==> src/rtl/mlab_pkg.sv <==
// Shared constants and types for the matrix-vector multiplier datapath blocks.
package mlab_pkg;

   localparam int DATA_WIDTH = 8;
   localparam int MAC_COUNT  = 8;
   localparam int ACC_WIDTH  = 3 * DATA_WIDTH;

   typedef enum logic [1:0] {
      WB_IDLE,
      WB_WRITE,
      WB_DONE
   } wb_state_t;

   typedef logic [ACC_WIDTH-1:0] acc_t;

endpackage

==> src/rtl/result_writeback.sv <==
// Drains the MAC accumulator results to memory through an Avalon-MM style write master.
// All results are snapshotted on start, then written one word per accepted beat.
module result_writeback #(
   parameter int                    DATA_WIDTH  = mlab_pkg::DATA_WIDTH,
   parameter int                    MAC_COUNT   = mlab_pkg::MAC_COUNT,
   parameter int                    ACC_WIDTH   = 3 * DATA_WIDTH,
   parameter int                    MEM_WIDTH   = 32,
   parameter int                    ADDR_WIDTH  = 32,
   parameter logic [ADDR_WIDTH-1:0] BASE_ADDR   = 'h1000,
   parameter int                    ADDR_STRIDE = 4
) (
   input  logic                  clk,
   input  logic                  reset,
   input  logic                  start,
   input  logic [ACC_WIDTH-1:0]  C_in [0:MAC_COUNT-1],
   output logic [ADDR_WIDTH-1:0] address,
   output logic                  write,
   output logic [MEM_WIDTH-1:0]  writedata,
   input  logic                  waitrequest,
   output logic                  busy,
   output logic                  done
);

   import mlab_pkg::*;

   localparam int              IDX_W    = (MAC_COUNT > 1) ? $clog2(MAC_COUNT) : 1;
   localparam logic [IDX_W-1:0] LAST_IDX = IDX_W'(MAC_COUNT - 1);

   generate
      if (ACC_WIDTH > MEM_WIDTH) begin : g_width_check
         $error("result_writeback: ACC_WIDTH (%0d) exceeds MEM_WIDTH (%0d)", ACC_WIDTH, MEM_WIDTH);
      end
   endgenerate

   wb_state_t            state, state_next;
   logic [ACC_WIDTH-1:0] shadow [0:MAC_COUNT-1];
   logic [IDX_W-1:0]     idx;
   logic [IDX_W-1:0]     idx_inc;
   logic                 accept;
   logic                 last_beat;

   assign accept    = (state == WB_WRITE) && !waitrequest;
   assign last_beat = (idx == LAST_IDX);
   assign idx_inc   = idx + 1'b1;

   always_ff @(posedge clk or posedge reset) begin
      if (reset) state <= WB_IDLE;
      else       state <= state_next;
   end

   always_comb begin
      // NOTE: default first so every path assigns state_next and no latch is inferred.
      state_next = state;
      case (state)
         WB_IDLE:  if (start)                 state_next = WB_WRITE;
         WB_WRITE: if (accept && last_beat)   state_next = WB_DONE;
         WB_DONE:                             state_next = WB_IDLE;
         default:                             state_next = WB_IDLE;
      endcase
   end

   // write is exactly "in WRITE", so it needs no register of its own.
   always_comb begin
      write = 1'b0;
      busy  = 1'b0;
      done  = 1'b0;
      case (state)
         WB_WRITE: begin
            write = 1'b1;
            busy  = 1'b1;
         end
         WB_DONE: begin
            busy = 1'b1;
            done = 1'b1;
         end
         default: ;
      endcase
   end

   always_ff @(posedge clk or posedge reset) begin
      if (reset) begin
         idx       <= '0;
         address   <= '0;
         writedata <= '0;
         // NOTE: the shadow array is deliberately reset so a post-reset read never exposes stale results.
         for (int i = 0; i < MAC_COUNT; i++) shadow[i] <= '0;
      end else if ((state == WB_IDLE) && start) begin
         for (int i = 0; i < MAC_COUNT; i++) shadow[i] <= C_in[i];
         idx       <= '0;
         address   <= BASE_ADDR;
         // shadow is still being loaded this edge, so beat 0 comes straight from C_in.
         writedata <= MEM_WIDTH'(C_in[0]);
      end else if (accept && !last_beat) begin
         idx       <= idx_inc;
         address   <= address + ADDR_WIDTH'(ADDR_STRIDE);
         writedata <= MEM_WIDTH'(shadow[idx_inc]);
      end
   end

endmodule
==> config.mk <==
export PLATFORM = ihp-sg13g2
export DESIGN_NAME = result_writeback
export DESIGN_NICKNAME = d
export VERILOG_FILES = /design/src/rtl/mlab_pkg.sv /design/src/rtl/result_writeback.sv
export SDC_FILE = /design/constraint.sdc
export NUM_CORES = 1
export LEC_CHECK = 0
export BUFFER_PORTS_ARGS = -buffer_cell sg13g2_buf_2
export CELL_PAD_IN_SITES_DETAIL_PLACEMENT = 1
export CELL_PAD_IN_SITES_GLOBAL_PLACEMENT = 2
export CORE_MARGIN = 22
export CORE_UTILIZATION = 40
export CTS_BUF_LIST = sg13g2_buf_4 sg13g2_buf_8
export CTS_CLUSTER_SIZE = 6
export DETAILED_ROUTE_END_ITERATION = 7
export PLACE_DENSITY_LB_ADDON = 0.25
export REMOVE_ABC_BUFFERS = 1
export SKIP_CTS_REPAIR_TIMING = 1
export SLEW_MARGIN = 20
export SYNTH_ARGS = -nofsm -noshare
export SYNTH_HDL_FRONTEND = slang
export SYNTH_SLANG_ARGS = --single-unit
==> constraint.sdc <==
create_clock -name clk -period 6.12 [get_ports clk]
set_input_delay 0.306 -clock clk [delete_from_list [all_inputs] [get_ports clk]]
set_output_delay 0.306 -clock clk [all_outputs]
set_load 0.01 [all_outputs]
======== Word level (Yosys, flattened, before mapping) ========
Cells that the tools add are included.
Widths: inputs -> output; s select.
operators by class
  equality and inequality tests ........... 5
  mux-type cells .......................... 15
  reductions and logical operators ........ 10
  add/sub/neg operators ................... 2
  $lt $le $gt $ge ......................... 1
  bitwise gates (word level) .............. 1
operators with widths
  cell                   number
  $mux 32                4
  $bmux 24 s3            1
  $mux 24                2
  $add 32x3->32 const B  1
  $mux 3                 2
  $ge 4x4->1 const B     1
  $logic_and 1x1->1      4
  $mux 2                 2
  $not 3->4              1
  $pmux 2 s2             1
  $add 3x1->3 const B    1
  $eq 3x3->1 const B     1
  $mux 1                 3
  $eq 2x1->1 const B     1
  $eq 2x2->1 const B     1
  $logic_not 1->1        2
  $logic_not 2->1        1
  $ne 2x1->1 const B     1
  $ne 2x2->1 const B     1
  $reduce_and 2->1       1
  $reduce_bool 2->1      1
  $reduce_or 2->1        1
word-level totals
  bits of input ports ..................... 196
  flip-flop bits (word level) ............. 261
  logic and storage cells ................. 46

======== Longest topological paths before layout ========
Gate-level depths: netlist (run 1).
  word-level depth ........................ 7
  depth in mapped cells ................... 9
  mapped depth without buffers ............ 5

======== Least setup slack after synthesis (run 1) ========
OpenSTA, ideal clock, no wires.
  kind .................................... register to register
  from .................................... reg address[2]
  to ...................................... reg address[15]
  buffers on the path ..................... 3
  slack ................................... 4,884 ps
  data arrival time ....................... 1,110 ps
  library setup time ...................... 126 ps
  cell stages (with the launch flop) ...... 9
  period minus slack after synthesis ...... 1,236 ps
  path through ............................ dfrbpq_1 > and3_2 > and4_1 > buf_2 > buf_8 > nand4_1 > buf_4 > or3_1 > a21oi_1
on the way
  longest elaborated chain between the ends .. 3
ends and longest elaborated chain
  element                 line                    source
  from (decl)             result_writeback.sv:16  output logic [ADDR_WIDTH-1:0] address,
  from (signal assigned)  result_writeback.sv:95  address <= address + ADDR_WIDTH'(ADDR_STRIDE);
  $add 32x3->32           result_writeback.sv:95
  $mux 32                 result_writeback.sv:93  end else if (accept && !last_beat) begin
  $mux 32                 result_writeback.sv:87  end else if ((state == WB_IDLE) && start) begin
Every way passes these cells. The select of a mux whose other input is x is not followed.
A chain may end at the register's enable or synchronous reset.

======== Worst setup path after layout (run 1) ========
  from .................................... reg state[1]
  to ...................................... reg shadow[117] (netlist bit)
on the way
  longest elaborated chain between the ends .. 2
ends and longest elaborated chain
  element                 line                    source
  from (decl)             result_writeback.sv:35  wb_state_t state, state_next;
  from (signal assigned)  result_writeback.sv:48  else state <= state_next;
  $logic_not 2->1         result_writeback.sv:87
  $logic_and 1x1->1       result_writeback.sv:87
  to (decl)               result_writeback.sv:36  logic [ACC_WIDTH-1:0] shadow [0:MAC_COUNT-1];
Every way passes these cells.

==> summary.txt, run 1 <==
status - finished clean
Clock Path Buffers - 3
worst hold slack - 207 ps
unrepaired setup endpoints after global routing - false
I/O pin total - 263
Clk pwr share - 0.182
GPL Wtd Cong - 0.571
prevailing post-synth register cell - dfrbpq_1
detailed-placement wirelength estimate - 38.3 mm
internal power - 0.00483 W
htree depth - 3
GRT overflow - 0
largest area contributor in the netlist - dfrbpq_1
Overall Global Routing Usage - 0.0840
P&R area growth vs syn - 17.7%
share of the synthesized area in the top cell type - 0.586
Leak - 1780 nW
min cycle time layout - 2190 ps
clock root buffer - buf_8
worst-skew pair later-pin latency - 300 ps
post-detailed-placement cell area - 23400 um^2
crit path kind - reg2reg
Mapped Area - 21000 um^2
total power divided by cell area - 252 nW/um^2
Post-Layout Cell Count - 1241
max-fanout violation count - 0
Startpoint Class - flop
reg2reg end - shadow[117]
CP Data Required Time - 6290 ps
vias per cell - 6.37
reg2reg start - state[1]
Post-Synthesis Cells - 886
worst hold start - C_in[9]
total number of vias - 7903
port bufs - 252
Slew Viols, Final - 0
layout cell share with drive strength beyond 1 - 0.255
DRT iter0 DRCs - 225
worst-path fanout max - 8
first-pass GRT wire length - 70.6 mm
Worst Reg-to-Reg Cells - 10
period utilization - 0.358
num rows - 60
max-cap check violation count - 0
core area - 51900 um^2
CTS Buf Count - 51
post-route ant nets - 0
Worst setup EP type - flop
Sw Pwr - 0.00140 W
Post-Route WL - 48.0 mm
setup TNS - 0 ps
crit path DAT - 2360 ps
Netlist cell types - 35
Die Y-Extent - 273 um
WL per Instance - 38.7 um
DP Cell Count - 1183
number of global-route vias before repair - 9167
initial core utilization - 0.404
r2r setup slk - 3930 ps
setup violators final - 0
DRC - 0
design area - 24700 um^2
antenna violations before repair - 0
DR pass1 iterations - 4
skew final - 12.1 ps
Synth area leaders - dfrbpq_1 59%, mux2_1 19%, mux4_1 4.2%
switch share - 0.225
Final Hold Fails - 0
Flop pwr share - 0.564
Synth Register Bits - 251
largest net degree at the start of global routing - 9
NumNets Final - 1432
Hold/Removal Path Class - in2reg
worst rel slew slack - 0.834
worst hold path depth - 2
register area share after synthesis - 0.586
WHS Endpoint - shadow[9]
diodes inserted - 0
clock sink total - 251
FILL cells - 3239
Die ar. - 74600 um^2
Synth warnings - 1
Die Wd - 273 um
power consumption - 0.00623 W
f_max - 456 MHz
TritonCTS clock tree - built
Worst-Margin Slew - 416 ps
Gate power share - 0.253
tap cell count - 0
Clock transition at path regs - 30 ps
Avg Inst Size Synth - 23.7 um^2
VDD IR max - 4.07 mV
-- per-stage QoR --
step                      worst slack, ps   util
after detailed placement             3770  0.450
after global routing                 3760  0.476
final                                3930  0.476
after global placement               3830  0.450
after floorplan                      1360      -
after CTS                            3920  0.476
-- worst max-delay path by stage --
stage               slack [ps]     start  depth (start not counted)          end
floorplan                 1360     reset                          1  address[10]
global placement          3830     start                         10   shadow[65]
detailed placement        3770     start                         10  shadow[117]
CTS                       3920  state[1]                         10  shadow[117]
global route              3760  state[1]                         10  shadow[117]
finish                    3930  state[1]                         10  shadow[117]
-- power groups by stage --
stage | clock network (W) | logic, W | registers, W
floorplan | 0 | 0.00131 | 0.00353
detailed placement | 0 | 0.00159 | 0.00354
global placement | 0 | 0.00157 | 0.00354
CTS | 0.00115 | 0.00160 | 0.00353
finish | 0.00114 | 0.00158 | 0.00352
global route | 0.00121 | 0.00173 | 0.00358
-- metal layers --
metal / up-vias / wire (um) / global-route usage
Metal1: 4138 / - / -
Metal5: - / 0 / 0
Metal4: 0 / 181 / 0
Metal3: 39 / 23300 / 0.147
Metal2: 3726 / 24500 / 0.194
-- critical path: stages (launching register included) --
cell and delay [ps]:
dfrbpq_1 190, nor2_1 60, nand2_1 70, buf_1 200, buf_1 210, buf_1 170, buf_1 220, buf_1 250
buf_1 240, buf_1 250, mux2_1 210
-- cells by family after synthesis --
group                  synth area share
flip-flops                        0.586
multiplexers                      0.230
AND/OR/NAND/NOR                  0.0693
AO/OA/AOI/OAI                    0.0615
buffers and inverters            0.0416
XOR/XNOR                         0.0111
other                          0.000346
-- cell type report --
| type | instances | area, um^2 | share of cell area |
|---|---|---|---|
| inverters | 8 | 45.4 | 0.00184 |
| flip-flops and latches | 251 | 12300 | 0.498 |
| multi-input cells | 546 | 7810 | 0.316 |
| repair buffers | 368 | 3130 | 0.127 |
| clock inverters | 1 | 5.44 | 0.000220 |
| clock buffers | 57 | 1340 | 0.0544 |
| tie cells | 10 | 72.6 | 0.00294 |
-- Yosys cell counts, types with 2 or more instances --
cell type and n:
and3_1 4, a221oi_1 12, or3_1 5, buf_2 25
nand2_1 12, and2_1 8, inv_1 7, buf_16 2
or3_2 3, nand4_1 11, nor2b_1 17, a21o_1 2
a21oi_1 35, mux4_1 23, buf_4 6, xnor2_1 3
mux2_1 218, nor2_1 61, nand3b_1 2, or2_1 2
nor3_1 14, buf_8 5, and4_1 3, nand3_1 16
dfrbpq_1 251, a22oi_1 37, xor2_1 13, buf_1 42
o21ai_1 41
-- cells in the final DEF (no fill, tap or decap) --
cell type	instances
a21o_1	2
a21oi_1	35
a221oi_1	12
a22oi_1	37
and2_1	8
and3_1	4
and3_2	1
and4_1	3
buf_1	116
buf_2	252
buf_8	57
dfrbpq_1	251
inv_1	8
inv_2	1
mux2_1	218
mux4_1	23
nand2_1	12
nand3_1	16
nand3b_1	2
nand4_1	11
nor2_1	61
nor2_2	1
nor2b_1	17
nor3_1	14
nor4_2	1
o21ai_1	41
or2_1	2
or3_1	5
or3_2	3
or4_1	1
tielo	10
xnor2_1	3
xor2_1	13
-- registers in the layout, summed over array words and instances (netlist names) --
register   cells
shadow       192
address       30
writedata     24
idx            3
state          2
Power figures use the tool's default switching activity.
==> run 2: changes to the inputs <==
ABC_AREA = 1   (was unset)
CORE_UTILIZATION = 39   (was 40)
clock period = 2.1 ns   (was 6.12 ns; I/O delays follow)
==> run 2 against run 1 <==
  * Combinational power increased to 2.9 times the previous value
  * Sequential power increased to 2.9 times the previous value
  * Synthesized cell count increased by 3.0%
  * Final area increased by 9.1%
  * Final cell count increased by 19%
  * Critical path type unchanged
==> summary.txt, run 2 <==
WL per Instance - 35.6 um (was 38.7 um)
htree depth - 3 (unchanged)
setup violators final - 0 (unchanged)
Mapped Area - 19900 um^2 (was 21000 um^2)
Flop pwr share - 0.564 (about the same)
worst hold slack - 17.8 ps (was 207 ps)
FILL cells - 3100 (was 3239)
vias per cell - 6.03 (was 6.37)
commonest cells in the netlist - 251 x dfrbpq_1, 188 x mux2_1, 110 x a22oi_1, 59 x nand2_1, 58 x buf_1 (was 251 x dfrbpq_1, 218 x mux2_1, 61 x nor2_1, 42 x buf_1, 41 x o21ai_1)
commonest non-fill, non-tap cells in the layout - 260 x buf_2, 251 x dfrbpq_1, 188 x mux2_1 (was 252 x buf_2, 251 x dfrbpq_1, 218 x mux2_1)
largest area contributor in the netlist - dfrbpq_1 (unchanged)
Synth area leaders - dfrbpq_1 62%, mux2_1 17%, a22oi_1 6.0% (was dfrbpq_1 59%, mux2_1 19%, mux4_1 4.2%)
DRC - 0 (unchanged)
port bufs - 252 (unchanged)
switch share - 0.241 (was 0.225)
largest net degree at the start of global routing - 9 (unchanged)
VDD IR max - 6.27 mV (was 4.07 mV)
Clock Path Buffers - 3 (unchanged)
worst-path fanout max - 8 (unchanged)
P&R area growth vs syn - 35.1% (was 17.7%)
antenna violations before repair - 0 (unchanged)
Die Wd - 270 um (was 273 um)
diodes inserted - 0 (unchanged)
max-cap check violation count - 0 (unchanged)
Avg Inst Size Synth - 21.8 um^2 (was 23.7 um^2)
Netlist cell types - 30 (was 35)
crit path DAT - 1820 ps (was 2360 ps)
CP Data Required Time - 2270 ps (was 6290 ps)
Post-Route WL - 52.5 mm (was 48.0 mm)
TritonCTS clock tree - built (unchanged)
DR pass1 iterations - 4 (unchanged)
Clock transition at path regs - 30 ps (about the same)
Largest register FFs - 192 (unchanged)
post-route ant nets - 0 (unchanged)
multi-input logic area - 6870 um^2 (was 7810 um^2)
share of the synthesized area in the top cell type - 0.617 (was 0.586)
Die Y-Extent - 270 um (was 273 um)
clock root buffer - buf_8 (unchanged)
Gate power share - 0.254 (was 0.253)
internal power - 0.0138 W (was 0.00483 W)
most frequent cell after synthesis - dfrbpq_1 (unchanged)
Top Registers - shadow x192, address x30, writedata x24 (unchanged)
Slew Viols, Final - 0 (unchanged)
Overall Global Routing Usage - 0.0875 (was 0.0840)
prevailing post-synth register cell - dfrbpq_1 (unchanged)
initial core utilization - 0.396 (was 0.404)
Sw Pwr - 0.00439 W (was 0.00140 W)
setup TNS - 0 ps (unchanged)
Synth warnings - 1 (unchanged)
Startpoint Class - flop (unchanged)
Leak - 1550 nW (was 1780 nW)
Hold/Removal Path Class - in2reg (unchanged)
DRT iter0 DRCs - 394 (was 225)
tap cell count - 0 (unchanged)
setup ws final - 449 ps (was 3930 ps)
total power divided by cell area - 676 nW/um^2 (was 252 nW/um^2)
Clk pwr share - 0.182 (about the same)
detailed-placement wirelength estimate - 39.3 mm (was 38.3 mm)
status - finished clean (unchanged)
skew final - 9.96 ps (was 12.1 ps)
Die ar. - 73000 um^2 (was 74600 um^2)
unrepaired setup endpoints after global routing - false (unchanged)
utilization after layout - 0.536 (was 0.476)
num rows - 59 (was 60)
DP Worst Slack - 423 ps (was 3770 ps)
core area - 50300 um^2 (was 51900 um^2)
number of global-route vias before repair - 9346 (was 9167)
worst-skew pair later-pin latency - 290 ps (was 300 ps)
first-pass GRT wire length - 72.3 mm (was 70.6 mm)
f_max - 606 MHz (was 456 MHz)
Synth Register Bits - 251 (unchanged)
GPL Wtd Cong - 0.549 (was 0.571)
NumNets Final - 1664 (was 1432)
Final Hold Fails - 0 (unchanged)
clock sink total - 251 (unchanged)
Worst-Margin Slew - 579 ps (was 416 ps)
Reg with most FFs - shadow (unchanged)
total number of vias - 8881 (was 7903)
Seq. cell area - 12300 um^2 (unchanged)
I/O pin total - 263 (unchanged)
max-fanout violation count - 0 (unchanged)
min cycle time layout - 1650 ps (was 2190 ps)
layout cell share with drive strength beyond 1 - 0.229 (was 0.255)
Post-Synthesis Cells - 913 (was 886)
leading cell type in the layout, fill and taps excluded - buf_2 (unchanged)
GRT overflow - 0 (unchanged)
CTS Buf Count - 51 (unchanged)
Worst setup EP type - flop (unchanged)
worst rel slew slack - 0.769 (was 0.834)
period utilization - 0.786 (was 0.358)
register area share after synthesis - 0.617 (was 0.586)
crit path kind - reg2reg (unchanged)
-- run 2: changes by cell type after synthesis, moves of 23 or more --
cell     before  now
mux4_1       23    0
a22oi_1      37  110
nor2_1       61   34
mux2_1      218  188
nand2_1      12   59
inv_1         7   38
nand3_1      16   45
-- run 2: area by class of cell --
class | instances | area share
timing repair buffer | 562 | 0.227
clock buffer | 57 | 0.0499
sequential | 251 | 0.456
clock inverter | 1 | 0.000202
multi-input combinational | 550 | 0.255
tie | 10 | 0.00269
inverter | 42 | 0.00889
-- run 2: logic make-up after synthesis --
kind of cell / share of synthesized area
flip-flops: 0.617
AND/OR/NAND/NOR: 0.0810
multiplexers: 0.171
AO/OA/AOI/OAI: 0.0916
buffers and inverters: 0.0384
XOR/XNOR: 0.000728
other: 0.000364
-- run 2: per-layer routing --
layer,global-route usage,vias to the layer above,routed length (um)
Metal3,0.145,78,22800
Metal1,-,4607,-
Metal4,0,0,554
Metal2,0.212,4196,29100
Metal5,0,-,0
-- run 2: critical path, stage by stage (launching register included) --
cell and delay [ps]:
dfrbpq_1 200, nor2_1 50, nand2_1 120, buf_1 230, buf_1 210, buf_1 240
buf_1 260, mux2_1 210
-- run 2: per-stage QoR --
step / power (W) / cells / area, um^2
6_report: 0.0182 / 1473 / 26900
4_1_cts: 0.0181 / 1302 / 24200
3_5_place_dp: 0.0148 / 1244 / 22800
5_1_grt: 0.0191 / 1473 / 26900
2_1_floorplan: 0.0140 / 853 / 19500
3_3_place_gp: 0.0147 / 1244 / 22800
-- run 2: path summary, 6_finish.rpt --
kind	startpoint	end	slack [ps]	depth (start not counted)
worst max-delay path	state[1]	shadow[131]	450	7
worst min-delay path	C_in[178]	shadow[178]	20	3
worst max register to register	state[1]	shadow[131]	450	7
worst min register to register	writedata[22]	writedata[22]	290	2
max in group asynchronous	reset	shadow[164]	1180	5
min in group asynchronous	reset	shadow[78]	370	3
-- run 2: power groups by stage --
| stage | sequential [W] | combinational (W) | clock, W |
|---|---|---|---|
| after floorplan | 0.0101 | 0.00388 | 0 |
| after global routing | 0.0105 | 0.00513 | 0.00353 |
| after CTS | 0.0103 | 0.00445 | 0.00333 |
| after detailed placement | 0.0103 | 0.00443 | 0 |
| final | 0.0103 | 0.00462 | 0.00332 |
| after global placement | 0.0103 | 0.00435 | 0 |
